`config.mk`:
```
export PLATFORM = ihp-sg13g2
export DESIGN_NAME = imem_loader_flat
export DESIGN_NICKNAME = d
export VERILOG_FILES = /design/src/rtl/imem_loader_if.sv /design/src/rtl/imem_loader.sv /design/src/flat_wrapper.sv
export SDC_FILE = /design/constraint.sdc
export NUM_CORES = 1
export LEC_CHECK = 0
export ABC_CLOCK_PERIOD_IN_PS = 1300
export BUFFER_PORTS_ARGS = -buffer_cell sg13g2_buf_2
export CORE_ASPECT_RATIO = 0.5
export CORE_UTILIZATION = 53
export CTS_CLUSTER_DIAMETER = 60
export CTS_CLUSTER_SIZE = 4
export DETAILED_ROUTE_END_ITERATION = 6
export PLACE_DENSITY = 0.89
export SLEW_MARGIN = 20
export SYNTH_ARGS = -nofsm -noshare
export SYNTH_HDL_FRONTEND = slang
export SYNTH_SLANG_ARGS = --single-unit
export TNS_END_PERCENT = 1
```
`constraint.sdc`:
```
create_clock -name clk -period 1.3 [get_ports clk]
set_input_delay 0.26 -clock clk [delete_from_list [all_inputs] [get_ports clk]]
set_output_delay 0.26 -clock clk [all_outputs]
set_load 0.05 [all_outputs]
```
`src/rtl/imem_loader_if.sv`:
```
// Byte-stream handshake from the host link plus the instruction-memory
// write port, bundled so the loader and its neighbours share one bus.
interface imem_loader_if #(
    parameter int ADDR_W = 10
);
    logic              s_valid;
    logic [7:0]        s_data;
    logic              s_ready;
    logic              we;
    logic [ADDR_W-1:0] waddr;
    logic [31:0]       wdata;

    // Loader side: consumes host bytes, drives the memory write port.
    modport slave (
        input  s_valid, s_data,
        output s_ready, we, waddr, wdata
    );

    // Host/memory side: produces bytes, observes writes.
    modport master (
        output s_valid, s_data,
        input  s_ready, we, waddr, wdata
    );
endinterface

```
`src/rtl/imem_loader.sv`:
```
// Boot loader: parses a big-endian word count followed by big-endian words,
// writes them into instruction memory and releases the CPU reset on success.
module imem_loader #(
    parameter int ADDR_W = 10
) (
    input  logic          clk,
    input  logic          rst,
    imem_loader_if.slave  bus,
    output logic          cpu_rst,
    output logic          done,
    output logic          err
);
    typedef enum logic [1:0] {S_LEN, S_DATA, S_WRITE, S_DONE} state_t;

    state_t            r_state, w_state_next;
    logic [31:0]       r_len, w_len_next;
    logic [23:0]       r_word, w_word_next;
    logic [1:0]        r_cnt, w_cnt_next;
    logic [ADDR_W:0]   r_idx, w_idx_next;
    logic              r_ready, w_ready_next;
    logic              r_we, w_we_next;
    logic [ADDR_W-1:0] r_waddr, w_waddr_next;
    logic [31:0]       r_wdata, w_wdata_next;
    logic              r_cpu_rst, w_cpu_rst_next;
    logic              r_done, w_done_next;
    logic              r_err, w_err_next;

    logic              w_fire;
    logic [31:0]       w_len_shift;
    logic [31:0]       w_word_full;
    logic [ADDR_W:0]   w_idx_inc;
    logic              w_len_over;

    assign w_fire      = bus.s_valid && r_ready;
    assign w_len_shift = {r_len[23:0], bus.s_data};
    assign w_word_full = {r_word, bus.s_data};
    assign w_idx_inc   = r_idx + (ADDR_W+1)'(1);
    // Word index is one bit wider than waddr so a full-capacity image is legal.
    assign w_len_over  = {1'b0, w_len_shift} > (33'd1 << ADDR_W);

    always_ff @(posedge clk) begin
        if (rst) begin
            r_state   <= S_LEN;
            r_len     <= '0;
            r_word    <= '0;
            r_cnt     <= '0;
            r_idx     <= '0;
            r_ready   <= 1'b1;
            r_we      <= 1'b0;
            r_waddr   <= '0;
            r_wdata   <= '0;
            r_cpu_rst <= 1'b1;
            r_done    <= 1'b0;
            r_err     <= 1'b0;
        end else begin
            r_state   <= w_state_next;
            r_len     <= w_len_next;
            r_word    <= w_word_next;
            r_cnt     <= w_cnt_next;
            r_idx     <= w_idx_next;
            r_ready   <= w_ready_next;
            r_we      <= w_we_next;
            r_waddr   <= w_waddr_next;
            r_wdata   <= w_wdata_next;
            r_cpu_rst <= w_cpu_rst_next;
            r_done    <= w_done_next;
            r_err     <= w_err_next;
        end
    end

    always_comb begin
        w_state_next   = r_state;
        w_len_next     = r_len;
        w_word_next    = r_word;
        w_cnt_next     = r_cnt;
        w_idx_next     = r_idx;
        w_we_next      = 1'b0;
        w_waddr_next   = r_waddr;
        w_wdata_next   = r_wdata;
        w_cpu_rst_next = r_cpu_rst;
        w_done_next    = r_done;
        w_err_next     = r_err;

        case (r_state)
            S_LEN: begin
                if (w_fire) begin
                    w_len_next = w_len_shift;
                    w_cnt_next = r_cnt + 2'd1;
                    if (r_cnt == 2'd3) begin
                        if (w_len_shift == 32'd0) begin
                            w_state_next   = S_DONE;
                            w_done_next    = 1'b1;
                            w_cpu_rst_next = 1'b0;
                        end else if (w_len_over) begin
                            w_state_next = S_DONE;
                            w_done_next  = 1'b1;
                            w_err_next   = 1'b1;
                        end else begin
                            w_state_next = S_DATA;
                        end
                    end
                end
            end
            S_DATA: begin
                if (w_fire) begin
                    w_word_next = w_word_full[23:0];
                    w_cnt_next  = r_cnt + 2'd1;
                    if (r_cnt == 2'd3) begin
                        w_state_next = S_WRITE;
                        w_we_next    = 1'b1;
                        w_waddr_next = r_idx[ADDR_W-1:0];
                        w_wdata_next = w_word_full;
                    end
                end
            end
            S_WRITE: begin
                w_idx_next = w_idx_inc;
                if (32'(w_idx_inc) == r_len) begin
                    w_state_next   = S_DONE;
                    w_done_next    = 1'b1;
                    w_cpu_rst_next = 1'b0;
                end else begin
                    w_state_next = S_DATA;
                end
            end
            default: begin
                w_state_next = S_DONE;
            end
        endcase

        w_ready_next = (w_state_next == S_LEN) || (w_state_next == S_DATA);
    end

    assign bus.s_ready = r_ready;
    assign bus.we      = r_we;
    assign bus.waddr   = r_waddr;
    assign bus.wdata   = r_wdata;
    assign cpu_rst     = r_cpu_rst;
    assign done        = r_done;
    assign err         = r_err;
endmodule

```
`src/flat_wrapper.sv`:
```
// flat-port wrapper written by rule: the top's interface ports become plain ports
module imem_loader_flat 
#(
    parameter int ADDR_W = 10
)
  (clk, rst, cpu_rst, done, err, bus_s_valid, bus_s_data, bus_s_ready, bus_we, bus_waddr, bus_wdata);
  imem_loader_if #(.ADDR_W(ADDR_W)) bus_i ();
  input  logic clk;
  input  logic rst;
  output logic cpu_rst;
  output logic done;
  output logic err;
  input wire logic [$bits(bus_i.s_valid)-1:0] bus_s_valid;
  input wire logic [$bits(bus_i.s_data)-1:0] bus_s_data;
  output wire logic [$bits(bus_i.s_ready)-1:0] bus_s_ready;
  output wire logic [$bits(bus_i.we)-1:0] bus_we;
  output wire logic [$bits(bus_i.waddr)-1:0] bus_waddr;
  output wire logic [$bits(bus_i.wdata)-1:0] bus_wdata;
  assign bus_i.s_valid = bus_s_valid;
  assign bus_i.s_data = bus_s_data;
  assign bus_s_ready = bus_i.s_ready;
  assign bus_we = bus_i.we;
  assign bus_waddr = bus_i.waddr;
  assign bus_wdata = bus_i.wdata;
  imem_loader #(.ADDR_W(ADDR_W)) u_core (.clk(clk), .rst(rst), .bus(bus_i), .cpu_rst(cpu_rst), .done(done), .err(err));
endmodule
```
# Word-level counts from Yosys, hierarchy flattened
# Index checks and enable logic that the tools add are counted.
# word_totals
output_inout_bits	47
register_bits	118
elab_cells	63
# op_classes
order_cmp	1
addsub	2
n_bitwise	3
n_mux	20
n_reduce_logical	15
eq_ne	10
# op_table
operator	count
$eq A11 B32 Y1	1
$gt A32 B11 Y1 const B	1
$logic_not A32 Y1	1
$reduce_and A5 Y1	3
$mux W2	7
$add A11 B1 Y11 const B	1
$mux W1	10
$ne A2 B1 Y1 const B	4
$pmux W2 S3	1
$reduce_and A2 Y1	3
$eq A2 B1 Y1 const B	2
$eq A2 B2 Y1 const B	2
$logic_not A2 Y1	2
$pmux W1 S2	2
$ne A3 B1 Y1 const B	1
$not A1 Y1	3
$reduce_and A3 Y1	1
$reduce_or A3 Y1	1
$add A2 B1 Y2 const B	1
$reduce_bool A2 Y1	1
$reduce_or A2 Y1	1
$logic_and A1 B1 Y1	1
$logic_or A1 B1 Y1	1

# Depth between registers and ports, before layout
# Gate-level depths: netlist of the first run.
# logic_depth
depth_word	8
mapped_depth	9
depth_no_buf	7

# Worst setup path after synthesis of the first run
# Ideal clock, no wire load.
# synth_path
path_kind	reg2reg
from	reg u_core.r_ready, in the netlist u_core.bus.s_ready
to	reg u_core.r_waddr[9], in the netlist u_core.bus.waddr[9]
path_stages_with_launch	10
path_buffers	3
t_arrival_ns	1.258
required_time_ns	1.174
path_slack_ns	-0.085
cell_sequence	dfrbpq_1 -> nand2_1 -> nor2_1 -> and2_1 -> buf_2 -> and3_1 -> buf_1 -> buf_2 -> nand2_1 -> a21oi_1
# synth_between
elab_chain_len	2
# synth_lines
element	line	source
from (decl)	imem_loader.sv:20	logic r_ready, w_ready_next;
from (signal assigned)	imem_loader.sv:61	r_ready <= w_ready_next;
$logic_and A1 B1 Y1	imem_loader.sv:34	assign w_fire = bus.s_valid && r_ready;
$reduce_and A3 Y1 (no line)	n/a	
to (signal assigned)	imem_loader.sv:63	r_waddr <= w_waddr_next;
to (decl)	imem_loader.sv:22	logic [ADDR_W-1:0] r_waddr, w_waddr_next;
# Every way passes these cells.
# A chain may end at the register's enable or synchronous reset.

# Worst setup path after layout of the first run
# layout_path
from	reg u_core.r_idx[2]
to	reg u_core.r_cpu_rst, in the netlist u_core.cpu_rst
# layout_between
elab_chain_len	4
# layout_lines
element	line	source
from (decl)	imem_loader.sv:19	logic [ADDR_W:0] r_idx, w_idx_next;
from (signal assigned)	imem_loader.sv:60	r_idx <= w_idx_next;
$add A11 B1 Y11	imem_loader.sv:37	assign w_idx_inc = r_idx + (ADDR_W+1)'(1);
$eq A11 B32 Y1	imem_loader.sv:118	if (32'(w_idx_inc) == r_len) begin
$ne A2 B1 Y1 (no line)	n/a	
$reduce_and A5 Y1 (no line)	n/a	
to (signal assigned)	imem_loader.sv:65	r_cpu_rst <= w_cpu_rst_next;
to (decl)	imem_loader.sv:24	logic r_cpu_rst, w_cpu_rst_next;
# Every way passes these cells.

==> run metrics, run 1 <==
post-synthesis cell type count 30; hold buffers post-CTS 0; Routed WL per cell 25.6 um; RSZ-0062 raised after global routing true; TritonCTS clock tree built; # port buffers 57; io pins 58; vias after detailed routing 5456; vias per inst 5.84; Hold Crit Start bus_s_data[7]; Mapped Area 10200 um2; largest net degree at the start of global routing 17; Req. time, crit path 1.54 ns; Detail Placement HPWL 14900 um; share of cells above drive strength 1 15.5%; full die area 30800 um2; CTS H-tree depth 5; Starting Density 55.1%; Metal3 wire length 9320 um; setup TNS -0.584 ns; Clock Sink Count 118; Mapped Cells 629; reg-to-reg critical path startpoint u_core.r_idx[2]; antenna cells 0; status finished, violations left; CP Max Fanout 4; Post-Place Cells 865; Post-DP Area 12100 um2; initial antenna violation count 0; Lkg Pwr 404 nW; WL Metal4 1860 um; CP Launch Point u_core.r_idx[2]; Layout fillers 731; clock-pin transition on the worst setup and hold timing paths 0.03 ns; number of max-fanout violations in the final report 1; Pwr per Cell Area 762 nW/um2; die height 133 um; Root Driver buf_8; fin crit share 113%; Final Instance Area 13800 um2; worst rel slew slack 90.7%; Non-Filler Instances 935; CP endpoint kind register; Initial DRC Count 447; type of origin of the critical path register; failing checks fanout limit, setup timing; Achievable Freq 684 MHz; worst clock skew 0.0122 ns; Syn Area/Cell 16.2 um2; area grow syn2layout 35.0%; worst-margin pin slew 0.232 ns; core area 18500 um2; clock buffer depth 3; flop2flop setup slack -0.16 ns; final hold viol count 0; commonest non-fill, non-tap cell in the layout nand2_1; TritonRoute pass-1 iters 4; DRC violation count after routing 0; drt total wl 23900 um; first-pass GRT wire length 36100 um; register area share after synthesis 56.6%; CP Class reg -> reg; hold crit path type in -> reg; max_cap viols 0; Placer Congestion 0.474; post-route minimum period 1.46 ns; Worst-Skew Late Latency 0.37 ns; Total GRT Usage 10.2%; most frequent cells in the layout 209 x nand2_1, 118 x tiehi, 116 x dfrbpq_1; final setup margin -0.163 ns; vias in the first global route 5376; Max Slew Vio Count 0; Die W 231 um; CTS buffer count 49; Synth Warn # 1; hold_ws 0.176 ns; #FFs+latches synth 118; tap cells 0; worst vdd ir 0.0140 V; nets@finish 938; post-route ant nets 0; routed length on Metal2 12700 um; Critical Path AT 1.71 ns; GR Overflow Total 0; Final setup viols 4; FP Rows 25
Yosys cell counts:
library cell | instances | area, um2
buf_1 | 41 | 298
nand4_1 | 8 | 87.1
and4_1 | 2 | 29.0
buf_4 | 2 | 29.0
a22oi_1 | 4 | 43.4
and2_1 | 4 | 36.3
buf_8 | 5 | 118
or4_1 | 1 | 14.5
mux2_1 | 4 | 72.6
nor4_1 | 12 | 131
buf_2 | 6 | 54.4
nor3_2 | 1 | 16.3
tiehi | 1 | 7.26
a221oi_1 | 1 | 14.5
a21o_1 | 2 | 25.4
nand2_1 | 209 | 1520
xnor2_1 | 10 | 145
inv_1 | 9 | 49.0
or2_1 | 4 | 36.3
xor2_1 | 12 | 174
a21oi_1 | 106 | 962
o21ai_1 | 3 | 27.2
dfrbpq_1 | 118 | 5780
and3_1 | 1 | 12.7
nor2b_1 | 5 | 45.4
nand3b_1 | 2 | 25.4
nand3_1 | 8 | 72.6
nor2_1 | 29 | 210
nor3_1 | 11 | 99.8
nand2b_1 | 8 | 72.6
per-stage QoR:
stage | total power [W] | worst slack (ns) | util, %
after CTS | 0.0105 | -0.104 | 74.0
after global routing | 0.0108 | -0.237 | 74.5
after floorplan | 0.00521 | -0.0429 | -
after detailed placement | 0.00532 | -0.102 | 65.2
final | 0.0105 | -0.163 | 74.5
after global placement | 0.00531 | -0.0906 | 65.2
report_power, final:
group	switching (W)	internal [W]
Sequential	0.0000346	0.00497
Clock	0.00151	0.00366
Combinational	0.000228	0.0000978
what timing repair did:
action                     4_1_cts  5_1_grt
gates cloned                     0        0
gates resized for setup          5        6
setup endpoints to repair        5        8
setup buffers                    3        8
pin swaps                        9       13
layout make-up:
| cell class | instances | area, um2 | area share [%] |
|---|---|---|---|
| clock buffer | 49 | 1500 | 10.9 |
| clock inverter | 10 | 54.4 | 0.395 |
| inverter | 9 | 49.0 | 0.355 |
| multi-input combinational | 447 | 3930 | 28.5 |
| sequential | 118 | 5780 | 42.0 |
| tie | 118 | 856 | 6.21 |
| timing repair buffer | 184 | 1610 | 11.7 |
critical path, cell delays in order (launching register included):
cell and delay, ns:
dfrbpq_1 0.18, nand3_1 0.12, buf_8 0.11, buf_8 0.07, nor2_2 0.09, xnor2_1 0.11, a21o_1 0.14, nor4_2 0.17
nand4_1 0.22, and2_1 0.12
sequential cells by signal, summed over array words and instances, names as in the netlist:
signal and count:
u_core.r_word 24, u_core.r_len 32, u_core.r_cnt 2, u_core.bus.wdata 32
u_core.done 1, u_core.bus.s_ready 1, u_core.bus.we 1, u_core.bus.waddr 10
u_core.r_idx 11, u_core.r_state 2, u_core.err 1, u_core.cpu_rst 1
metal layers:
| metal | track usage [%] | share of wire (%) | vias to the layer above |
|---|---|---|---|
| Metal4 | 0.760 | 7.8 | 4 |
| Metal5 | 0 | 0.10 | - |
| Metal3 | 14.2 | 39 | 312 |
| Metal1 | - | - | 2647 |
| Metal2 | 27.6 | 53 | 2493 |
path summary, 6_finish.rpt:
path	endpoint	cells past startpoint
worst max-delay path	u_core.cpu_rst	9
worst min-delay path	u_core.bus.wdata[7]	4
worst max register to register	u_core.cpu_rst	9
worst min register to register	u_core.bus.wdata[6]	2
cells by family after synthesis:
| group | after synthesis | synth area share [%] |
|---|---|---|
| other | 1 | 0.0711 |
| and+or+nand+nor | 305 | 23.6 |
| muxes | 4 | 0.711 |
| AOI/OAI and AO/OA | 116 | 10.5 |
| buffers and inverters | 63 | 5.37 |
| DFF | 118 | 56.6 |
| xor gates and xnor gates | 22 | 3.13 |
No activity file was read; power rests on OpenSTA's default activity.
==> inputs of run 2 (changes only) <==
--- a/config.mk
+++ b/config.mk
@@ -13,6 +13,7 @@
 export CTS_CLUSTER_SIZE = 4
 export DETAILED_ROUTE_END_ITERATION = 6
 export PLACE_DENSITY = 0.89
+export RECOVER_POWER = 25
 export SLEW_MARGIN = 20
 export SYNTH_ARGS = -nofsm -noshare
 export SYNTH_HDL_FRONTEND = slang
==> run 2 against run 1 <==
Against the previous run: the flow still finishes with violations (fanout limit, setup timing); utilization decreased by 0.34 points; clock power barely moved; first-iteration DRC count increased by 1.6%; count of clock-buffer cells in the layout unchanged; critical path depth did not move; sequential share of layout area rose by 0.18 points; clock skew is essentially flat; sequential cell count is the same; hold slack barely moved; critical path type unchanged; largest cell class unchanged; highest routed layer unchanged.
==> run metrics, run 2 (synthesis results as in run 1) <==
RSZ-0062 raised after global routing true (unchanged); DRC violation count after routing 0 (unchanged); Final setup viols 5 (was 4); max_cap viols 0 (unchanged); type of origin of the critical path register (unchanged); Root Driver buf_8 (unchanged); Clock Sink Count 118 (unchanged); failing checks fanout limit, setup timing (unchanged); CP Max Fanout 4 (unchanged); Routed WL per cell 25.6 um (about the same); Placer Congestion 0.474 (unchanged); CP endpoint kind register (unchanged); worst-margin pin slew 0.243 ns (was 0.232 ns); status finished, violations left (unchanged); routed length on Metal2 12800 um (was 12700 um); Req. time, crit path 1.54 ns (about the same); # port buffers 57 (unchanged); post-route minimum period 1.45 ns (was 1.46 ns); Total GRT Usage 10.2% (unchanged); CTS H-tree depth 5 (unchanged); area grow syn2layout 34.4% (was 35.0%); Initial DRC Count 454 (was 447); initial antenna violation count 0 (unchanged); first-pass GRT wire length 36100 um (unchanged); Final Instance Area 13700 um2 (was 13800 um2); core area 18500 um2 (unchanged); share of cells above drive strength 1 11.8% (was 15.5%); vias in the first global route 5376 (unchanged); WL Metal4 1830 um (was 1860 um); Pwr per Cell Area 766 nW/um2 (was 762 nW/um2); fin crit share 112% (was 113%); antenna cells 0 (unchanged); multi-input logic area 3930 um2 (unchanged); worst clock skew 0.0127 ns (was 0.0122 ns); Achievable Freq 688 MHz (was 684 MHz); Worst-Skew Late Latency 0.37 ns (about the same); largest net degree at the start of global routing 17 (unchanged); final hold viol count 0 (unchanged); nets@finish 938 (unchanged); full die area 30800 um2 (unchanged); Design Power 0.0105 W (about the same); hold buffers post-CTS 0 (unchanged); Die W 231 um (unchanged); clock buffer depth 3 (unchanged); GR Overflow Total 0 (unchanged); drt total wl 24000 um (was 23900 um); most frequent cells in the layout 209 x nand2_1, 134 x buf_1, 118 x tiehi (was 209 x nand2_1, 118 x tiehi, 116 x dfrbpq_1); clock-pin transition on the worst setup and hold timing paths 0.03 ns (about the same); die height 133 um (unchanged); Sequential Area 5780 um2 (about the same); commonest non-fill, non-tap cell in the layout nand2_1 (unchanged); number of max-fanout violations in the final report 1 (unchanged); vias after detailed routing 5499 (was 5456); TritonCTS clock tree built (unchanged); FP Rows 25 (unchanged); TritonRoute pass-1 iters 5 (was 4); CP Class reg -> reg (unchanged); io pins 58 (unchanged); CTS buffer count 49 (unchanged); Metal3 wire length 9320 um (about the same); final setup margin -0.154 ns (was -0.163 ns); tap cells 0 (unchanged); hold crit path type in -> reg (unchanged); worst rel slew slack 90.3% (was 90.7%); vias per inst 5.88 (was 5.84); Starting Density 55.1% (unchanged); Post-DP Area 12100 um2 (unchanged); post-route ant nets 0 (unchanged); Max Slew Vio Count 0 (unchanged); Lkg Pwr 403 nW (was 404 nW); Critical Path AT 1.70 ns (was 1.71 ns); Layout fillers 750 (was 731); Detail Placement HPWL 14900 um (unchanged); hold_ws 0.176 ns (about the same); worst vdd ir 0.0139 V (was 0.0140 V)
## run 2: cell types whose count changed in the layout (fill, tap and decap cells not counted)
| cell | change |
|---|---|
| dfrbpq_2 | -1 |
| buf_1 | +34 |
| dfrbpq_1 | +1 |
| buf_2 | -34 |
## run 2: area by class of cell
class | instances | share of cell area, %
Sequential cell | 118 | 42.2
Multi-Input combinational cell | 447 | 28.6
Timing Repair Buffer | 184 | 11.3
Clock buffer | 49 | 11.0
Tie cell | 118 | 6.24
Clock inverter | 10 | 0.397
Inverter | 9 | 0.357
## run 2: report_power, final
group          internal [W]  total (W)  switching (W)
Combinational     0.0000974   0.000326       0.000228
Clock               0.00366    0.00518        0.00151
Sequential          0.00497    0.00500      0.0000339
Total               0.00873     0.0105        0.00178
## run 2: repair_timing
action	CTS	global route
setup buffers	3	8
resized for setup	5	6
setup endpoints to repair	5	8
pin swaps	9	13
## run 2: worst paths after layout
check             cells after the start  slack, ns                  end                start
hold / removal                        4       0.18  u_core.bus.wdata[7]        bus_s_data[7]
hold reg to reg                       2       0.29  u_core.bus.wdata[6]  u_core.bus.wdata[6]
setup / recovery                      9      -0.15       u_core.cpu_rst      u_core.r_idx[2]
setup reg to reg                      9      -0.15       u_core.cpu_rst      u_core.r_idx[2]
## run 2: through the flow
stage / setup slack [ns] / setup TNS, ns / util [%] / std cells
CTS: -0.104 / -0.286 / 74.0 / 927
global route: -0.237 / -1.10 / 74.1 / 935
floorplan: -0.0429 / -0.0687 / - / 746
global placement: -0.0906 / -0.157 / 65.2 / 865
detailed placement: -0.102 / -0.350 / 65.2 / 865
finish: -0.154 / -0.549 / 74.1 / 935
## run 2: worst max-delay path, stage by stage, from the launching register on
cell,delay [ns]
dfrbpq_1,0.18
nand3_1,0.12
buf_8,0.11
buf_8,0.07
nor2_2,0.09
xnor2_1,0.11
a21o_1,0.14
nor4_2,0.17
nand4_1,0.22
and2_1,0.12
## run 2: per-layer routing
| layer | part of all wire, % | global-route usage, % |
|---|---|---|
| Metal5 | 0.0042 | 0 |
| Metal2 | 53 | 27.6 |
| Metal3 | 39 | 14.2 |
| Metal4 | 7.6 | 0.760 |
==> inputs of run 3 (changes only) <==
--- a/config.mk
+++ b/config.mk
@@ -5,14 +5,15 @@
 export SDC_FILE = /design/constraint.sdc
 export NUM_CORES = 1
 export LEC_CHECK = 0
+export ABC_AREA = 1
 export ABC_CLOCK_PERIOD_IN_PS = 1300
 export BUFFER_PORTS_ARGS = -buffer_cell sg13g2_buf_2
 export CORE_ASPECT_RATIO = 0.5
-export CORE_UTILIZATION = 53
+export CORE_UTILIZATION = 52
 export CTS_CLUSTER_DIAMETER = 60
 export CTS_CLUSTER_SIZE = 4
 export DETAILED_ROUTE_END_ITERATION = 6
-export PLACE_DENSITY = 0.89
+export PLACE_DENSITY = 0.88
 export RECOVER_POWER = 25
 export SLEW_MARGIN = 20
 export SYNTH_ARGS = -nofsm -noshare
==> run 3 against run 2 <==
Against the previous run: hold slack worse by 0.093 ns; maximum frequency shrank 15%; final area is 1.8% lower; register-to-register slack lost 0.26 ns; the run still ends with fanout limit, setup timing unresolved; critical endpoint is now u_core.done; area after synthesis decreased by 6.6%.
==> run metrics, run 3 <==
Yosys top cell by area dfrbpq_1 (unchanged); top-count cell post-synth dfrbpq_1 (was nand2_1); Max Slew Vio Count 0 (unchanged); post-synthesis cell type count 22 (was 30); clock-pin transition on the worst setup and hold timing paths 0.02 ns (was 0.03 ns); Placer Congestion 0.458 (was 0.474); reg-to-reg critical path startpoint u_core.r_idx[2] (unchanged); vias in the first global route 5334 (was 5376); post-synthesis mux area share 0% (was 0.711%); cell depth of the worst flop-to-flop path 14 (was 9); type of origin of the critical path register (unchanged); Post-Place Cells 848 (was 865); CTS buffer count 49 (unchanged); Layout fillers 566 (was 750); Mapped Cells 578 (was 629); routed length on Metal2 12800 um (about the same); largest net degree at the start of global routing 17 (unchanged); crit path buf inv count 2 (unchanged); area fraction in and, or, nand and nor cells after synthesis 11.4% (was 23.6%); Hold Path Depth 3 (was 4); failing checks fanout limit, setup timing (unchanged); CTS H-tree depth 5 (unchanged); Clock Sink Count 118 (unchanged); area grow syn2layout 41.3% (was 34.4%); Syn Area/Cell 16.5 um2 (was 16.2 um2); Main synth FF type dfrbpq_1 (unchanged); final setup margin -0.416 ns (was -0.154 ns); Root Driver buf_8 (unchanged); Routed WL per cell 28.1 um (was 25.6 um); worst clock skew 0.00681 ns (was 0.0127 ns); CP endpoint kind register (unchanged); Die W 227 um (was 231 um); nets@finish 918 (was 938); vias per inst 6.19 (was 5.88); Hold Crit Start bus_s_data[2] (was bus_s_data[7]); # port buffers 57 (unchanged); full die area 29600 um2 (was 30800 um2); leading cell types by count after synthesis 118 x dfrbpq_1, 110 x o21ai_1, 96 x inv_1 (was 209 x nand2_1, 118 x dfrbpq_1, 106 x a21oi_1); Mapped Area 9530 um2 (was 10200 um2); hold worst-path end u_core.bus.wdata[2] (was u_core.bus.wdata[7]); DRC violation count after routing 0 (unchanged); Design Power 0.0108 W (was 0.0105 W); #FFs+latches synth 118 (unchanged); CP Class reg -> reg (unchanged); Lkg Pwr 374 nW (was 403 nW); flop2flop setup slack -0.42 ns (was -0.15 ns); post-route ant nets 0 (unchanged); grt Metal4 use 1.35% (was 0.760%); most frequent cells in the layout 118 x tiehi, 116 x dfrbpq_1, 110 x o21ai_1 (was 209 x nand2_1, 134 x buf_1, 118 x tiehi); area share of the largest cell type after synthesis 60.6% (was 56.6%); number of max-fanout violations in the final report 1 (unchanged); WL Metal4 3450 um (was 1830 um); vias after detailed routing 5665 (was 5499); Non-Filler Instances 915 (was 935); Req. time, crit path 1.54 ns (about the same); Initial DRC Count 616 (was 454); FP Rows 24 (was 25); CP Max Fanout 3 (was 4); Metal3 wire length 9430 um (was 9320 um); max_cap viols 0 (unchanged); drt total wl 25700 um (was 24000 um); worst vdd ir 0.0109 V (was 0.0139 V); largest family of logic cells by synthesized area compound AO/OA/AOI/OAI gates (was simple AND/OR/NAND/NOR gates); Worst-Skew Late Latency 0.36 ns (was 0.37 ns); first-pass GRT wire length 38800 um (was 36100 um); Synth Warn # 1 (unchanged); TritonCTS clock tree built (unchanged); Detail Placement HPWL 13900 um (was 14900 um); antenna cells 0 (unchanged); critical path's slowest cell dfrbpq_1 (was nand4_1); hold crit path type in -> reg (unchanged); final hold viol count 0 (unchanged); worst-margin pin slew 0.326 ns (was 0.243 ns); GR Overflow Total 0 (unchanged); Metal2 Use GR 31.1% (was 27.6%); setup TNS -3.01 ns (was -0.549 ns); fin crit share 132% (was 112%); io pins 58 (unchanged); tap cells 0 (unchanged); register area share after synthesis 60.6% (was 56.6%); Post-DP Area 11800 um2 (was 12100 um2); hold_ws 0.0824 ns (was 0.176 ns); synth top area cells dfrbpq_1 61%, o21ai_1 10%, a21oi_1 6.8%, inv_1 5.5%, nand2_1 5.1% (was dfrbpq_1 57%, nand2_1 15%, a21oi_1 9.4%, buf_1 2.9%, nor2_1 2.1%); post-synthesis xor/xnor area fraction 1.98% (was 3.13%); clock buffer depth 3 (unchanged); grt peak-use layer Metal2 (unchanged); reg2reg end u_core.done (was u_core.cpu_rst); Metal3 Use GR 14.9% (was 14.2%); post-route minimum period 1.72 ns (was 1.45 ns); delay-heaviest family, CP simple AND/OR/NAND/NOR gates (unchanged); post-synthesis compound-gate area fraction 17.2% (was 10.5%); Achievable Freq 583 MHz (was 688 MHz); die height 131 um (was 133 um); initial antenna violation count 0 (unchanged); Most Frequent Cell on Critical Path nand3_1 (was buf_8); status finished, violations left (unchanged); worst rel slew slack 87.0% (was 90.3%); TritonRoute pass-1 iters 4 (was 5); Crit path largest cell delay 0.19 ns (was 0.22 ns); Critical Path AT 1.95 ns (was 1.70 ns); Final setup viols 44 (was 5); Total GRT Usage 11.3% (was 10.2%); commonest non-fill, non-tap cell in the layout tiehi (was nand2_1); Pwr per Cell Area 801 nW/um2 (was 766 nW/um2); core area 17300 um2 (was 18500 um2); Final Instance Area 13500 um2 (was 13700 um2); share of cells above drive strength 1 18.5% (was 11.8%); crit path cell chain buf_1, nand3_1, nand2_1, xnor2_1, nor3_2, nand2_1, nor2_2, nand2_2, nor2_2, nand3_1, nand2_2, buf_1, nand3_1, a21oi_1 (was nand3_1, buf_8, buf_8, nor2_2, xnor2_1, a21o_1, nor4_2, nand4_1, and2_1); RSZ-0062 raised after global routing true (unchanged); Starting Density 55.0% (was 55.1%)
## run 3: metal layers
metal	share of wire, %	vias up
Metal2	50	2614
Metal4	13	5
Metal1	-	2512
Metal5	0.089	-
Metal3	37	534
## run 3: how the worst max path moves through the flow
stage | slack (ns) | cells after the start | startpoint | end
final | -0.42 | 14 | u_core.r_idx[2] | u_core.done
after global routing | -0.53 | 14 | u_core.r_idx[2] | u_core.done
after CTS | -0.23 | 14 | u_core.r_idx[1] | u_core.bus.s_ready
after floorplan | -0.20 | 14 | u_core.r_idx[0] | u_core.bus.s_ready
after global placement | -0.13 | 16 | u_core.r_idx[1] | u_core.bus.s_ready
after detailed placement | -0.25 | 11 | bus_s_data[6] | u_core.bus.s_ready
## run 3: cells by family (layout without fill, tap and decap cells)
family / count (synthesis) / after routing
simple gates: 132 / 132
flops: 118 / 118
xor+xnor: 13 / 13
buf+inv: 133 / 353
compound gates: 181 / 181
other cells: 1 / 118
## run 3: layout make-up
type / instances / area, um2 / area share [%]
tie: 118 / 856 / 6.36
inverter: 97 / 530 / 3.93
timing repair buffer: 197 / 1750 / 13.0
clock inverter: 10 / 54.4 / 0.404
sequential: 118 / 5780 / 42.9
clock buffer: 49 / 1500 / 11.2
multi-input combinational: 326 / 2990 / 22.2
## run 3: worst reg2reg max path, stage delays in order (launching register included)
cell and delay [ns]:
dfrbpq_1 0.19, buf_1 0.12, nand3_1 0.16, nand2_1 0.14, xnor2_1 0.11, nor3_2 0.13, nand2_1 0.10, nor2_2 0.08
nand2_2 0.05, nor2_2 0.07, nand3_1 0.12, nand2_2 0.08, buf_1 0.08, nand3_1 0.08, a21oi_1 0.09
## run 3: where the power goes
part,internal [W],switching [W],total (W)
registers,0.00505,0.0000622,0.00511
clock network,0.00366,0.00152,0.00518
logic,0.000160,0.000336,0.000496
## run 3: what timing repair did
action	in CTS	in global routing
setup endpoints to repair	14	87
pin swaps	7	7
setup buffers	6	2
hold buffers	0	0
gates resized for setup	15	11
## run 3: per-stage QoR
step | setup WS, ns | utilization [%]
6_report | -0.416 | 77.7
5_1_grt | -0.535 | 77.7
4_1_cts | -0.231 | 77.5
3_5_place_dp | -0.245 | 67.8
3_3_place_gp | -0.132 | 67.8
2_1_floorplan | -0.201 | -
